[config.mk]
export PLATFORM = ihp-sg13g2
export DESIGN_NAME = uart_rx_ctrl
export DESIGN_NICKNAME = d
export VERILOG_FILES = /design/src/rtl/uart_rx_ctrl_pkg.sv /design/src/rtl/uart_rx_fifo.sv /design/src/rtl/uart_rx_ctrl.sv
export SDC_FILE = /design/constraint.sdc
export NUM_CORES = 1
export LEC_CHECK = 0
export ABC_AREA = 1
export BUFFER_PORTS_ARGS = -buffer_cell sg13g2_buf_2
export CAP_MARGIN = 15
export CORE_MARGIN = 24
export CORE_UTILIZATION = 45
export CTS_CLUSTER_DIAMETER = 40
export DETAILED_ROUTE_END_ITERATION = 10
export MAX_ROUTING_LAYER = Metal4
export PLACE_DENSITY = 0.72
export SETUP_SLACK_MARGIN = 0.1
export SYNTH_ARGS = -nofsm -noshare
export SYNTH_HDL_FRONTEND = slang
export SYNTH_SLANG_ARGS = --single-unit
[constraint.sdc]
create_clock -name rx_clk -period 1.9 [get_ports rx_clk]
set_input_delay 0.095 -clock rx_clk [delete_from_list [all_inputs] [get_ports rx_clk]]
set_output_delay 0.095 -clock rx_clk [all_outputs]
set_load 0.01 [all_outputs]
[src/rtl/uart_rx_ctrl_pkg.sv]
// Shared types and constants for the UART receive controller.
package uart_rx_ctrl_pkg;

  // Frame tracking state: waiting for a start edge, or inside a frame.
  typedef enum logic {
    IDLE  = 1'b0,
    FRAME = 1'b1
  } state_t;

  // Oversampling ratio applied after reset.
  localparam int PRESCALE_RST     = 8;
  // Start + 8 data + stop bits; one more when parity is enabled.
  localparam int FRAME_BITS_NOPAR = 10;
  // Saturation value of the error counter.
  localparam int ERR_CNT_MAX      = 255;
  // Width of the in-frame cycle counter and the timeout arithmetic.
  localparam int FRAME_CNT_WIDTH  = 10;

endpackage

[src/rtl/uart_rx_fifo.sv]
// First-word fall-through receive buffer. The head entry is presented
// combinationally; the caller guarantees push only when not full (or
// popping in the same cycle) and pop only when out_valid.
module uart_rx_fifo #(
  parameter int DATA_WIDTH = 8,
  parameter int FIFO_DEPTH = 4
) (
  input  logic                  clk,
  input  logic                  rst,
  input  logic                  push,
  input  logic [DATA_WIDTH-1:0] push_data,
  input  logic                  pop,
  output logic [DATA_WIDTH-1:0] out_data,
  output logic                  out_valid,
  output logic                  full
);

  localparam int AW = (FIFO_DEPTH > 1) ? $clog2(FIFO_DEPTH) : 1;
  localparam logic [AW:0] DEPTH_CNT = FIFO_DEPTH[AW:0];

  logic [DATA_WIDTH-1:0] mem [FIFO_DEPTH];
  logic [AW-1:0]         wr_ptr_reg;
  logic [AW-1:0]         rd_ptr_reg;
  logic [AW:0]           count_reg;

  // Storage write; contents need no reset because emptiness masks them.
  always_ff @(posedge clk) begin
    if (push) begin
      mem[wr_ptr_reg] <= push_data;
    end
  end

  // Pointer and occupancy bookkeeping; pointers wrap naturally (power of 2).
  always_ff @(posedge clk or posedge rst) begin
    if (rst) begin
      wr_ptr_reg <= '0;
      rd_ptr_reg <= '0;
      count_reg  <= '0;
    end else begin
      if (push) wr_ptr_reg <= wr_ptr_reg + 1'b1;
      if (pop)  rd_ptr_reg <= rd_ptr_reg + 1'b1;
      case ({push, pop})
        2'b10:   count_reg <= count_reg + 1'b1;
        2'b01:   count_reg <= count_reg - 1'b1;
        default: count_reg <= count_reg;
      endcase
    end
  end

  assign out_valid = (count_reg != '0);
  assign full      = (count_reg == DEPTH_CNT);
  // Drive zero when empty so the output is clean out of reset.
  assign out_data  = out_valid ? mem[rd_ptr_reg] : '0;

endmodule

[src/rtl/uart_rx_ctrl.sv]
// UART receive controller: tracks frames on the serial line, applies
// configuration only between frames, buffers good words and counts errors.
module uart_rx_ctrl
  import uart_rx_ctrl_pkg::*;
#(
  parameter int DATA_WIDTH     = 8,
  parameter int PRESCALE_WIDTH = 6,
  parameter int FIFO_DEPTH     = 4
) (
  input  logic                      rx_clk,
  input  logic                      rst,
  input  logic                      cfg_wr,
  input  logic [PRESCALE_WIDTH-1:0] cfg_prescale,
  input  logic                      cfg_parity_enable,
  input  logic                      cfg_parity_type,
  input  logic                      rx_in,
  input  logic [DATA_WIDTH-1:0]     p_data,
  input  logic                      data_valid,
  input  logic                      stop_error,
  input  logic                      parity_error,
  output logic [PRESCALE_WIDTH-1:0] prescale,
  output logic                      parity_enable,
  output logic                      parity_type,
  output logic [DATA_WIDTH-1:0]     out_data,
  output logic                      out_valid,
  input  logic                      out_ready,
  output logic                      overflow,
  input  logic                      ovf_clr,
  output logic [7:0]                err_cnt,
  input  logic                      cnt_clr,
  output logic                      busy
);

  state_t                      state_reg, state_next;
  logic [FRAME_CNT_WIDTH-1:0]  cnt_reg, cnt_next;
  logic [FRAME_CNT_WIDTH-1:0]  ps_ext, frame_bits, timeout_lim;
  logic                        rx_q_reg;
  logic                        pending_reg;
  logic [PRESCALE_WIDTH-1:0]   pend_prescale_reg;
  logic                        pend_parity_enable_reg;
  logic                        pend_parity_type_reg;
  logic [PRESCALE_WIDTH-1:0]   prescale_reg;
  logic                        parity_enable_reg;
  logic                        parity_type_reg;
  logic                        overflow_reg;
  logic [7:0]                  err_cnt_reg;
  logic                        fifo_full, fifo_push, fifo_pop;
  logic                        apply_cfg, err_event;

  // Timeout is one prescale period past the last expected bit.
  assign ps_ext      = FRAME_CNT_WIDTH'(prescale_reg);
  assign frame_bits  = FRAME_CNT_WIDTH'(FRAME_BITS_NOPAR) + FRAME_CNT_WIDTH'(parity_enable_reg);
  assign timeout_lim = frame_bits * ps_ext + ps_ext - 1'b1;

  assign apply_cfg = (state_reg == IDLE) && pending_reg;
  assign err_event = stop_error | parity_error;
  assign fifo_pop  = out_valid && out_ready;
  // A full buffer still accepts when the head leaves in the same cycle.
  assign fifo_push = data_valid && (!fifo_full || fifo_pop);

  // Frame state register and in-frame cycle counter.
  always_ff @(posedge rx_clk or posedge rst) begin
    if (rst) begin
      state_reg <= IDLE;
      cnt_reg   <= '0;
      rx_q_reg  <= 1'b1;
    end else begin
      state_reg <= state_next;
      cnt_reg   <= cnt_next;
      rx_q_reg  <= rx_in;
    end
  end

  // Next-state: enter on a falling edge, leave on any core verdict or timeout.
  always_comb begin
    state_next = state_reg;
    cnt_next   = cnt_reg;
    case (state_reg)
      IDLE: begin
        cnt_next = '0;
        if (rx_q_reg && !rx_in) state_next = FRAME;
      end
      FRAME: begin
        if (data_valid || stop_error || parity_error || (cnt_reg == timeout_lim)) begin
          state_next = IDLE;
          cnt_next   = '0;
        end else begin
          cnt_next = cnt_reg + 1'b1;
        end
      end
      default: begin
        state_next = IDLE;
        cnt_next   = '0;
      end
    endcase
  end

  // Pending/applied configuration; a new write wins over a same-cycle apply.
  always_ff @(posedge rx_clk or posedge rst) begin
    if (rst) begin
      pending_reg            <= 1'b0;
      pend_prescale_reg      <= PRESCALE_WIDTH'(PRESCALE_RST);
      pend_parity_enable_reg <= 1'b0;
      pend_parity_type_reg   <= 1'b0;
      prescale_reg           <= PRESCALE_WIDTH'(PRESCALE_RST);
      parity_enable_reg      <= 1'b0;
      parity_type_reg        <= 1'b0;
    end else begin
      if (apply_cfg) begin
        prescale_reg      <= pend_prescale_reg;
        parity_enable_reg <= pend_parity_enable_reg;
        parity_type_reg   <= pend_parity_type_reg;
      end
      if (cfg_wr) begin
        pending_reg            <= 1'b1;
        pend_prescale_reg      <= cfg_prescale;
        pend_parity_enable_reg <= cfg_parity_enable;
        pend_parity_type_reg   <= cfg_parity_type;
      end else if (apply_cfg) begin
        pending_reg <= 1'b0;
      end
    end
  end

  // Sticky overflow and saturating error counter; clears take priority.
  always_ff @(posedge rx_clk or posedge rst) begin
    if (rst) begin
      overflow_reg <= 1'b0;
      err_cnt_reg  <= '0;
    end else begin
      if (ovf_clr)                        overflow_reg <= 1'b0;
      else if (data_valid && !fifo_push)  overflow_reg <= 1'b1;
      if (cnt_clr)                        err_cnt_reg <= '0;
      else if (err_event && (err_cnt_reg != 8'(ERR_CNT_MAX)))
                                          err_cnt_reg <= err_cnt_reg + 1'b1;
    end
  end

  uart_rx_fifo #(
    .DATA_WIDTH (DATA_WIDTH),
    .FIFO_DEPTH (FIFO_DEPTH)
  ) u_fifo (
    .clk       (rx_clk),
    .rst       (rst),
    .push      (fifo_push),
    .push_data (p_data),
    .pop       (fifo_pop),
    .out_data  (out_data),
    .out_valid (out_valid),
    .full      (fifo_full)
  );

  assign prescale      = prescale_reg;
  assign parity_enable = parity_enable_reg;
  assign parity_type   = parity_type_reg;
  assign overflow      = overflow_reg;
  assign err_cnt       = err_cnt_reg;
  assign busy          = (state_reg == FRAME);

endmodule
Word level (Yosys, flattened, before mapping)
Memories as Yosys holds them, arrays and structs flattened.
Index checks and enable logic that the tools add are counted.

word-level totals
  flip-flop bits (word level) = 45
  memory bits (writable) = 32
  word-level logic and storage cells = 66
  memories kept = 1

memories
  name        depth  width  rd ports  clocked after memory_dff  write ports  RTL line            source
  u_fifo.mem  4      8      1         0                         1            uart_rx_fifo.sv:21  logic [DATA_WIDTH-1:0] mem [FIFO_DEPTH];

operators by class
  add/sub/neg operators = 9
  multipliers = 1
  equality and inequality tests = 5
  muxes and demuxes = 15
  bitwise operators = 2
  reductions and logical operators = 18

operators with widths
  kind                                                                   count
  8-bit two-way mux                                                      3
  10-bit one-hot mux with 2 select lines                                 1
  10-bit by 1-bit adder with 10-bit output (second input constant)       1
  10-bit by 6-bit adder with 10-bit output                               1
  10-bit == test                                                         1
  5-bit by 6-bit multiplier with 10-bit output                           1
  10-bit two-way mux                                                     1
  10-bit by 1-bit subtractor with 10-bit output (second input constant)  1
  8-bit by 1-bit adder with 8-bit output (second input constant)         1
  1-bit two-way mux                                                      8
  8-bit inequality test (second input constant)                          1
  2-bit nonzero test                                                     4
  1-bit logical AND                                                      6
  3-bit one-hot mux with 2 select lines                                  1
  4-bit by 1-bit adder with 5-bit output (first input constant)          1
  2-bit by 1-bit adder with 2-bit output (second input constant)         2
  1-bit logical OR                                                       4
  3-bit by 1-bit adder with 3-bit output (second input constant)         1
  3-bit == test (second input constant)                                  1
  1-bit zero test                                                        3
  3-bit nonzero test                                                     1
  3-bit by 1-bit subtractor with 3-bit output (second input constant)    1
  2-bit by 1-bit == test with 1-bit output (second input constant)       1
  2-bit == test (second input constant)                                  1
  other kinds (3)                                                        3

Depth between registers and ports, before layout
Gate-level depths: netlist (run 1).

  depth in word-level cells = 8
  gate-level depth with buffers = 26

Hierarchy
A second synthesis (run 1) with hierarchy kept.

second synthesis, totals
  cell total of the unflattened synthesis = 625
  area, all modules = 8527.6 um^2

modules (own cells, without submodules)
  module        times used  cells each  area an instance (um^2)
  uart_rx_ctrl  1           402         4996.8
  uart_rx_fifo  1           223         3530.8

Least setup slack after synthesis (run 1)
No wires, ideal clock.

  kind = register -> register
  from = register prescale_reg[2] (netlist: prescale[2])
  to = register cnt_reg[1]
  arrival = 1795 ps
  data required time = 1774 ps
  slack = -21 ps
  cell stages (with the launch flop) = 19
  period minus slack after synthesis = 1921 ps
  path through = dfrbpq_1 > buf_8 > nand3_1 > buf_4 > nand3_1 > buf_4 > nand3_1 > nand3_1 > nand3b_1 > nand3_1 > nand3_1 > nand3_1 > nand2_1 > nand2_1 > nand3_1 > nor2_2 > nand3_1 > nor2_2 > nor3_1

between the ends
  cells in the longest elaborated chain, start to end = 7

RTL lines
  what                                             RTL line             source
  start: declaration                               uart_rx_ctrl.sv:42   logic [PRESCALE_WIDTH-1:0] prescale_reg;
  start signal: assignment                         uart_rx_ctrl.sv:105  prescale_reg <= PRESCALE_WIDTH'(PRESCALE_RST);
  start signal: assignment                         uart_rx_ctrl.sv:110  prescale_reg <= pend_prescale_reg;
  5-bit by 6-bit multiplier with 10-bit output     uart_rx_ctrl.sv:53   assign timeout_lim = frame_bits * ps_ext + ps_ext - 1'b1;
  10-bit by 6-bit adder with 10-bit output *       uart_rx_ctrl.sv:53
  10-bit by 1-bit subtractor with 10-bit output *  uart_rx_ctrl.sv:53
  10-bit == test *                                 uart_rx_ctrl.sv:84   if (data_valid || stop_error || parity_error || (cnt_reg == timeout_lim)) begin
  1-bit logical OR *                               uart_rx_ctrl.sv:84
  10-bit two-way mux *                             uart_rx_ctrl.sv:84
  10-bit one-hot mux with 2 select lines *         uart_rx_ctrl.sv:78   case (state_reg)
  named net cnt_next[1]                            uart_rx_ctrl.sv:35   logic [FRAME_CNT_WIDTH-1:0] cnt_reg, cnt_next;
  end signal: assignment                           uart_rx_ctrl.sv:69   cnt_reg <= cnt_next;
  end: declaration                                 uart_rx_ctrl.sv:35

Mark *: on every way through the listed nets, which the timed path passes. The rest lies on a longest branch.
A chain may end at the register's enable or synchronous reset.

Worst setup path after layout (run 1)
  from = register prescale_reg[2] (netlist: prescale[2])
  to = register cnt_reg[8]

The elaborated chain is that of the path after synthesis.

==> metrics, run 1 <==
outcome finished with violations; failing checks max-fanout violations, negative setup slack; P_int between 4 and 5 mW; Die X 185.0 microns; Slowest cell on crit path dfrbpq_2; cell mode on critical path nand3_1; clock buffer depth 2; P&R area growth vs syn 30.36%; # port buffers 52; initial drt markers about 260; Metal3 wire len 6250 microns; Max Cap Viol 0; crit path max fanout 6; CTS tree built; unrepaired setup endpoints after global routing yes; Detailed Place HPWL ~13,000 microns; DRT Metal2 WL just under 10,000 microns; Synth Warn # 1; Die H between 150 and 200 microns; Post-Layout Cell Count 869; Syn Inst Count between 600 and 700; Via density 5.328; reg2reg start prescale[2]; Net Sw Power between 2 and 2.5 mW; GRT Residual Overflow 0; largest net degree at the start of global routing 17; Final Critical Period about 2.1 ns; Num CTS Buffers 17; n_taps 0; pwr dens 609.2 mW/mm^2; post-route antenna net violation count 0; # DRC 0; share of the synthesized area in the top cell type ~45%; first-pass GRT wire length 27,400 microns; Mapped Area 0.008444 sq mm; Total Wirelength approximately 17,000 microns; CP Data Required Time 2.10 ns; Tot GR Track Use a little under a tenth; CP Cell Sequence xnor2_1 -> nand3_1 -> buf_1 -> nand2_2 -> inv_2 -> nand2_2 -> nand3_1 -> and2_2 -> xnor2_1 -> nor2_2 -> inv_2 -> nand2_2 -> nor2_2 -> nand3_1 -> buf_2 -> nand3_1 -> nand2_1 -> nand3_1 -> nor2_2 -> buf_2 -> nor3_1; crit path launch type flip-flop; # IOs 53; clock latency on the worst-skew pair roughly 0.33 ns; FF+latch count, synth just under 80; share of post-route cells with drive strength above 1 roughly 18%; DP Cell Count about 800; DR WL Metal4 599 microns; Final #Nets just under 900; Peak supply drop ~6400 uV; min-delay worst type in2reg; crit end category flip-flop; initial antenna violation count 0; Synth area leaders dfrbpq_1, nand2_1, o21ai_1; Clock transition at path regs about 0.03 ns; Post-DP Area 0.009754 sq mm; Post-Route Skew approximately 0.0023 ns; Root Buffer buf_4; area leader, netlist dfrbpq_1; clock sink total 77; Place WS -0.2306 ns; Reg2Reg Capture Point cnt_reg[8]; clock network fraction of design power around 17%; setup ws final -0.2054 ns; Seq pwr share 44.0%; # setup viols final 11; fill cell count 962; GP Congestion between 0.5 and 0.6; Gate power share about two fifths; CP startpoint prescale[2]; H-Tree Depth 4; Critical Path End cnt_reg[8]; FP Rows 35; DR vias around 4,600; Leak about 500 nW; worst reg2reg setup slack -0.21 ns; WS Path Type reg2reg; relative slew slack about nine tenths; CP bufs+invs 5; worst slew pin tran 0.2748 ns; drt first pass iters 4; cell area after layout approximately 0.011 sq mm; max-fanout violation count 1; Max Freq ~0.47 GHz; Final Max Tran Viols 0; Power, Total around 6.7 mW; Initial Util 46.66%; WL/cell approximately 19 microns; core footprint approximately 0.018 sq mm; R2R depth 21; period utilization 110.8%; stages on the worst setup path 21; Worst path max stage delay between 0.2 and 0.25 ns; switching share of power a little under a third; die area 0.03422 sq mm; Largest register FFs 32; family with the most delay on the worst path simple AND/OR/NAND/NOR gates; sequential element share of the synthesized area approximately 45%; syn avg cell area about 14 sq um; final hold vios 0; n_diodes 0; number of global-route vias before repair 4,601; post-synth cell types 27; worst path arrival time 2.30 ns
## Yosys cell counts
| cell type | count |
|---|---|
| nor2b_1 | 6 |
| a22oi_1 | 1 |
| nor4_1 | 2 |
| buf_8 | 5 |
| buf_1 | 15 |
| inv_1 | 80 |
| buf_4 | 3 |
| nor2_1 | 30 |
| nand2_2 | 18 |
| nand2_1 | 130 |
| nand2b_1 | 27 |
| o21ai_1 | 67 |
| xnor2_1 | 34 |
| dfrbpq_1 | 77 |
| a21oi_2 | 1 |
| nor3_1 | 20 |
| inv_4 | 1 |
| a21oi_1 | 37 |
| inv_2 | 5 |
| tiehi | 1 |
| nand3_1 | 53 |
| nor2_2 | 2 |
| and2_1 | 1 |
| and3_1 | 1 |
| xor2_1 | 1 |
| a21o_1 | 1 |
| nand3b_1 | 3 |
## layout by cell type (no fill, tap or decap), types with 27 or more instances in the layout
cell type	Yosys	routed
buf_1	15	126
nand2_1	130	112
inv_1	80	80
dfrbpq_1	77	71
o21ai_1	67	67
buf_2	0	59
nand3_1	53	53
nand2_2	18	36
xnor2_1	34	34
tiehi	1	32
a21oi_1	37	30
dlygate4sd3_1	0	28
nand2b_1	27	27
## worst min-delay path, cell delays in order
cell	delay (ns)
buf_2	0.06
inv_1	0.05
nor2_1	0.07
xnor2_1	0.07
## through the flow
| stage | utilization [%] | hold slack [ns] | TNS [ns] |
|---|---|---|---|
| 3_3_place_gp | 53.89 | 0.2091 | -1.691 |
| 4_1_cts | 60.22 | 0.002609 | -1.463 |
| 3_5_place_dp | 53.89 | 0.2116 | -2.485 |
| 6_report | 60.82 | 0.05044 | -2.119 |
| 5_1_grt | 60.82 | 0.05761 | -4.369 |
| 2_1_floorplan | - | 0.1477 | 0 |
## cells by family after synthesis
logic type                after synthesis  synth area share [%]
and+or+nand+nor                       293                 28.69
other                                   1               0.08595
xor gates and xnor gates               35                 6.016
buffers and inverters                 109                 8.917
AOI/OAI and AO/OA                     107                 11.62
DFF                                    77                 44.67
## power by group through the flow
stage / Combinational (mW) / Sequential [mW] / Clock [mW]
floorplan: 1.64 / 2.92 / 0
global placement: 2.29 / 2.96 / 0
detailed placement: 2.38 / 2.97 / 0
CTS: 2.55 / 2.95 / 1.17
global route: 2.94 / 2.98 / 1.24
finish: 2.61 / 2.95 / 1.15
## cell type report
cell class	instances	area (sq um)	area share, %
inverters	86	488.1	4.434
clock inverters	3	16.33	0.1483
clock buffers	27	464.5	4.220
tie cells	32	232.2	2.110
repair buffers	209	1949	17.70
flip-flops and latches	77	3783	34.37
multi-input cells	435	4075	37.02
## worst min-delay path by stage
stage	from	endpoint	slack (ns)	cells past startpoint
2_1_floorplan	ovf_clr	overflow	0.15	1
3_3_place_gp	ovf_clr	overflow	0.21	2
4_1_cts	p_data[7]	u_fifo.mem[1][7]	0.003	3
5_1_grt	out_ready	u_fifo.rd_ptr_reg[0]	0.06	4
3_5_place_dp	ovf_clr	overflow	0.21	2
6_report	out_ready	u_fifo.rd_ptr_reg[0]	0.05	4
## routing by layer
metal / vias to the layer above / track usage, % / part of all wire (%)
Metal1: 2487 / - / -
Metal4: 0 / 0.1189 / 3.6
Metal3: 97 / 9.297 / 38
Metal5: - / - / 0
Metal2: 2046 / 18.71 / 59
## repair_timing
action / 4_1_cts / 5_1_grt
pin swaps: 35 / 24
hold endpoints to repair: 37 / 1
endpoints found under the setup margin: 11 / 11
gates resized for setup: 23 / 13
setup buffers: 16 / 5
hold buffers: 27 / 1
No activity file was read; power rests on OpenSTA's default activity.
==> inputs of run 2 (changes only) <==
Settings changed: ABC_AREA 1 to default, PLACE_DENSITY 0.72 to 0.69, SYNTH_HIERARCHICAL from default to 1.
Clock period 1.9 ns to 2.2 ns, I/O delays scaled along.
==> run 2 against run 1 <==
Effect of this change:
- the run still ends with max-fanout violations, negative setup slack unresolved
- combinational power shrank 10%
- clock power grew 33%
- global-route usage grew 0.52 points
- register-to-register slack gained 0.20 ns
- critical path type unchanged
- critical endpoint is now cnt_reg[6]
==> metrics, run 2 <==
share of the synthesized area in the top cell type approximately two fifths; FF+latch count, synth 77; hold slack 0.01414 ns; DR vias 4,586; Register Area about 0.0038 sq mm; Reg2Reg Capture Point cnt_reg[6]; relative slew slack 83.32%; # DRC 0; Root Buffer buf_8; period utilization 100.3%; Mapped Area approximately 0.0092 sq mm; n_diodes 0; Final Max Tran Viols 0; worst slew pin tran approximately 0.42 ns; drt first pass iters 5; Initial Util between 40% and 50%; setup TNS -0.01103 ns; Hold Path Cell Cnt 2; Tot GR Track Use under 10%; most frequent cells in the layout buf_1, dfrbpq_1, buf_2; Finished Core Util between 50% and 60%; Synth Warn # 4; GP Congestion 0.6343; # port buffers between 50 and 60; Metal3 wire len around 7600 microns; ys flop type dfrbpq_1; unrepaired setup endpoints after global routing yes; post-route antenna net violation count 0; clock buffer depth 2; Post-Layout Cell Count 744; reg2reg start prescale[2]; max-fanout violation count 1; Post-Route Skew just over 0.007 ns; final hold vios 0; initial drt markers ~320; Post-DP Area a little over 0.01 sq mm; crit path max fanout 8; hold path endpoint pend_prescale_reg[0]; WL/cell 25.76 microns; outcome finished with violations; DP Cell Count 703; Max Freq 0.4530 GHz; share of post-route cells with drive strength above 1 14.65%; P&R area growth vs syn 23.03%; first-pass GRT wire length around 31,000 microns; setup ws final -0.007621 ns; clock sink total just under 80; DRT Metal2 WL ~11,000 microns; Die X approximately 190 microns; Via density approximately 6; failing checks max-fanout violations, negative setup slack; commonest non-fill, non-tap cell in the layout buf_1; Max Cap Viol 0; commonest cells in the netlist dfrbpq_1, nor2_1, mux2_1; fill cell count about 1,100; # setup viols final 4; GRT Residual Overflow 0; pwr dens roughly 570 mW/mm^2; crit end category flip-flop; CP Data Required Time between 2 and 2.5 ns; H-Tree Depth 4; number of global-route vias before repair around 4,700; cell area after layout between 0.01 and 0.015 sq mm; DR WL Metal4 between 800 and 900 microns; Place WS about 0.010 ns; area leader, netlist dfrbpq_1; FP Rows 37; crit path launch type flip-flop; Power, Total 6.522 mW; hold_sp cfg_prescale[0]; Leak roughly 610 nW; # IOs 53; Peak supply drop between 7000 and 8000 uV; R2R depth 16; worst reg2reg setup slack -0.008 ns; n_taps 0; most frequent cell after synthesis dfrbpq_1; CTS tree built; Synth area leaders dfrbpq_1, mux2_1, xnor2_1; initial antenna violation count 0; Die H between 150 and 200 microns; sequential element share of the synthesized area between 40% and 50%; Syn Inst Count ~570; post-synth cell types 37; worst path arrival time approximately 2.4 ns; syn avg cell area 16.35 sq um; Total Wirelength around 19,000 microns; largest net degree at the start of global routing 17; area of the multi-input gates ~0.0049 sq mm; clock latency on the worst-skew pair 0.29 ns; Final Critical Period between 2 and 2.5 ns; Largest register FFs 32; die area between 0.03 and 0.04 sq mm; core footprint ~0.020 sq mm; Num CTS Buffers 17; Final #Nets between 700 and 800; Detailed Place HPWL around 15,000 microns; WS Path Type reg2reg; min-delay worst type in2reg; Clock transition at path regs 0.03 ns
-- run 2: cell count changes after synthesis, moves of 17 or more --
cell and change:
nand2_1 -92, inv_1 -58, mux2_1 +45, nand3_1 -40, o21ai_1 -24, nor2_1 +23
nand2_2 -18, nor2b_1 +18, a221oi_1 +17, xor2_1 +17
-- run 2: critical path, stage by stage (launching register included) --
cell      delay (ns)
dfrbpq_2        0.19
buf_8           0.08
buf_8           0.07
or2_1           0.14
a221oi_1        0.15
a21o_1          0.11
a221oi_1        0.07
buf_8           0.13
buf_8           0.07
a21o_1          0.11
a221oi_1        0.19
or3_1           0.15
and4_1          0.15
nand4_1         0.12
o21ai_1         0.15
buf_4           0.16
nor2_1          0.05
-- run 2: routing by layer --
metal   share of wire [%]  track usage [%]  vias to the layer above
Metal1                  -                -                     2363
Metal2                 56            19.16                     2066
Metal3                 39            10.29                      157
Metal4                4.5          0.08565                        0
Metal5                  0                -                        -
-- run 2: layout make-up --
type	count	area share [%]
Inverter	23	1.214
Clock buffer	17	6.595
Timing Repair Buffer	171	13.56
Tie cell	32	2.044
Sequential cell	77	33.25
Clock inverter	3	0.1437
Multi-Input combinational cell	421	43.20
-- run 2: cell families after synthesis --
| logic type | share of synthesized area (%) |
|---|---|
| other | 0.07859 |
| xor gates and xnor gates | 8.645 |
| and+or+nand+nor | 19.65 |
| AOI/OAI and AO/OA | 12.37 |
| buffers and inverters | 6.267 |
| muxes | 12.14 |
| DFF | 40.85 |
-- run 2: worst max path at each step --
stage                           start  slack, ns  cells past startpoint    endpoint
final                     prescale[2]     -0.008                     16  cnt_reg[6]
after global placement    prescale[2]       0.03                     15  cnt_reg[1]
after global routing      prescale[2]      -0.18                     16  cnt_reg[0]
after floorplan           prescale[1]       0.17                     14        busy
after detailed placement  prescale[2]       0.01                     16  cnt_reg[6]
after CTS                 prescale[2]       0.07                     15  cnt_reg[1]
-- run 2: timing repair --
item,in CTS,in global routing
setup buffers,9,4
gates resized for setup,18,6
endpoints found under the setup margin,11,11
endpoints found under the hold margin,13,0
hold buffers,8,0
pin swaps,13,15
-- run 2: power breakdown --
group          internal [mW]  switching (mW)
registers               2.45           0.187
clock network           1.09           0.443
logic                   1.23            1.11
==> inputs of run 3 (changes only) <==
Settings changed: BUFFER_PORTS_ARGS -buffer_cell sg13g2_buf_2 to -buffer_cell sg13g2_buf_4.
Clock period 2.2 ns to 2.15 ns, I/O delays scaled along.
==> run 3 against run 2 <==
Effect of this change:
- the run still ends with max-fanout violations, negative setup slack unresolved
- combinational power up 8.5%
- clock power up 3%
- clock-buffer cell count did not move
- die area did not move
- clock skew increased by 0.0011 ns
- critical path type unchanged
- register-to-register slack lost 0.02 ns
- via count is 3.2% higher
- sequential cell count stayed put
- sequential power increased by 3%
- largest cell class unchanged
- first-iteration DRC count down 18%
- critical path depth down 3
==> metrics, run 3 (synthesized netlist as in run 2, its figures left out) <==
Clock transition at path regs around 0.030 ns; Num CTS Buffers 17; Post-Layout Cell Count 774; Register Area 0.003783 sq mm; hold slack roughly 0.019 ns; # IOs 53; core footprint ~0.02 sq mm; family with the most delay on the worst path simple AND/OR/NAND/NOR gates; initial antenna violation count 0; max-fanout violation count 1; P&R area growth vs syn 30.22%; P_int slightly above 5 mW; # DRC 0; Finished Core Util 60.11%; clock network fraction of design power 23.0%; crit path launch type flip-flop; pwr dens around 570 mW/mm^2; Detailed Place HPWL around 15,000 microns; post-route antenna net violation count 0; initial drt markers between 200 and 300; Worst path max stage delay 0.22 ns; clock buffer depth 2; GRT Residual Overflow 0; Die H 191.3 microns; min-delay worst type in2reg; global routing usage on Metal2 19.74%; Metal3 usage between 10% and 20%; Peak supply drop 11,010 uV; Tot GR Track Use between 10% and 20%; Seq pwr share roughly two fifths; n_diodes 0; Largest register FFs 32; Post-Route Skew 0.008210 ns; Final #Nets around 800; clock sink total 77; GP Congestion just over 0.6; crit path max fanout 8; failing checks max-fanout violations, negative setup slack; share of post-route cells with drive strength above 1 15.76%; Via density a little over 6; Final Max Tran Viols 0; relative slew slack between 80% and 90%; Total Wirelength roughly 19,000 microns; outcome finished with violations; die area between 0.03 and 0.04 sq mm; WS Path Type reg2reg; switching share of power around a quarter; WL/cell ~25 microns; layer with the highest usage Metal2; Max Freq 0.4597 GHz; Leak just under 600 nW; CTS tree built; largest net degree at the start of global routing 17; period utilization 101.2%; number of global-route vias before repair approximately 5,000; most frequent cells in the layout buf_1, dfrbpq_1, buf_4; Final Critical Period 2.175 ns; first-pass GRT wire length ~32,000 microns; # setup viols final 9; Net Sw Power 1.801 mW; Initial Util between 40% and 50%; n_taps 0; CP bufs+invs 2; DP Cell Count 728; commonest non-fill, non-tap cell in the layout buf_1; Die X between 150 and 200 microns; final hold vios 0; cell mode on critical path xnor2_1; H-Tree Depth 4; setup ws final -0.02514 ns; worst slew pin tran roughly 0.44 ns; worst path arrival time ~2.4 ns; Metal4 Use GR less than 1%; Root Buffer buf_8; fill cell count 1,041; unrepaired setup endpoints after global routing yes; Slowest cell on crit path dfrbpq_2; CP Data Required Time approximately 2.3 ns; crit end category flip-flop; drt first pass iters 5; FP Rows 37; Max Cap Viol 0; DR vias between 4,000 and 5,000; area of the multi-input gates between 0.004 and 0.005 sq mm; # port buffers 52; Gate power share 37.3%; clock latency on the worst-skew pair roughly 0.29 ns; CP Cell Sequence buf_8 -> nand2_1 -> o21ai_1 -> and3_1 -> xnor2_1 -> xnor2_1 -> xor2_1 -> xnor2_1 -> and4_1 -> nand4_1 -> o21ai_1 -> buf_4 -> nor2_1
==> run 3: cell types whose count changed in the layout (fill, tap and decap cells not counted), moves of 3 or more <==
cell           before  now
buf_8               7   10
buf_1              89  105
dlygate4sd3_1       8   14
buf_4               1   60
dfrbpq_2            3    6
dfrbpq_1           74   71
buf_2              67   13
==> run 3: power by group through the flow <==
stage | combinational [mW] | clock, mW | sequential, mW
6_report | 2.55 | 1.57 | 2.72
3_3_place_gp | 2.41 | 0 | 2.70
2_1_floorplan | 1.68 | 0 | 2.64
3_5_place_dp | 2.44 | 0 | 2.73
4_1_cts | 2.53 | 1.60 | 2.72
5_1_grt | 2.79 | 1.65 | 2.76
==> run 3: worst reg2reg max path, stage delays in order, from the launching register on <==
cell	delay [ns]
dfrbpq_2	0.22
buf_8	0.10
nand2_1	0.07
o21ai_1	0.17
and3_1	0.19
xnor2_1	0.12
xnor2_1	0.18
xor2_1	0.19
xnor2_1	0.12
and4_1	0.17
nand4_1	0.13
o21ai_1	0.18
buf_4	0.17
nor2_1	0.05
==> run 3: path summary, 6_finish.rpt <==
kind / start / endpoint / slack [ns] / depth (start not counted)
max: prescale[4] / cnt_reg[2] / -0.03 / 13
min: p_data[0] / u_fifo/mem[2][0] / 0.02 / 2
max reg2reg: prescale[4] / cnt_reg[2] / -0.03 / 13
min reg2reg: rx_q_reg / busy / 0.26 / 1
max in group asynchronous: rst / pend_prescale_reg[5] / 1.54 / 4
min in group asynchronous: rst / rx_q_reg / 0.07 / 2
==> run 3: cell type report <==
cell class | count | area share (%)
clock buffer | 17 | 6.231
clock inverter | 3 | 0.1358
inverter | 23 | 1.177
multi-input combinational | 421 | 40.84
sequential | 77 | 31.46
tie | 32 | 1.931
timing repair buffer | 201 | 18.23
==> run 3: timing repair <==
item | in CTS | in global routing
setup endpoints to repair | 11 | 11
endpoints found under the hold margin | 17 | 4
pin swaps | 17 | 9
setup buffers | 7 | 5
hold buffers | 10 | 4
gates cloned | 0 | 0
gates resized for setup | 29 | 3
==> run 3: through the flow <==
stage / power, mW / setup slack, ns / setup TNS [ns] / instance area [sq um]
final: 6.841 / -0.02514 / -0.1518 / 12030
after global routing: 7.200 / -0.1847 / -1.867 / 12030
after CTS: 6.846 / 0.01091 / 0 / 11910
after detailed placement: 5.167 / -0.06820 / -0.5054 / 10800
after global placement: 5.117 / -0.04455 / -0.3570 / 10800
after floorplan: 4.324 / 0.1172 / 0 / 9460
==> run 3: metal layers <==
metal | vias up | wire [microns]
Metal2 | 2166 | 10650
Metal3 | 157 | 7648
Metal1 | 2410 | -
Metal4 | 0 | 1024
Metal5 | - | 0
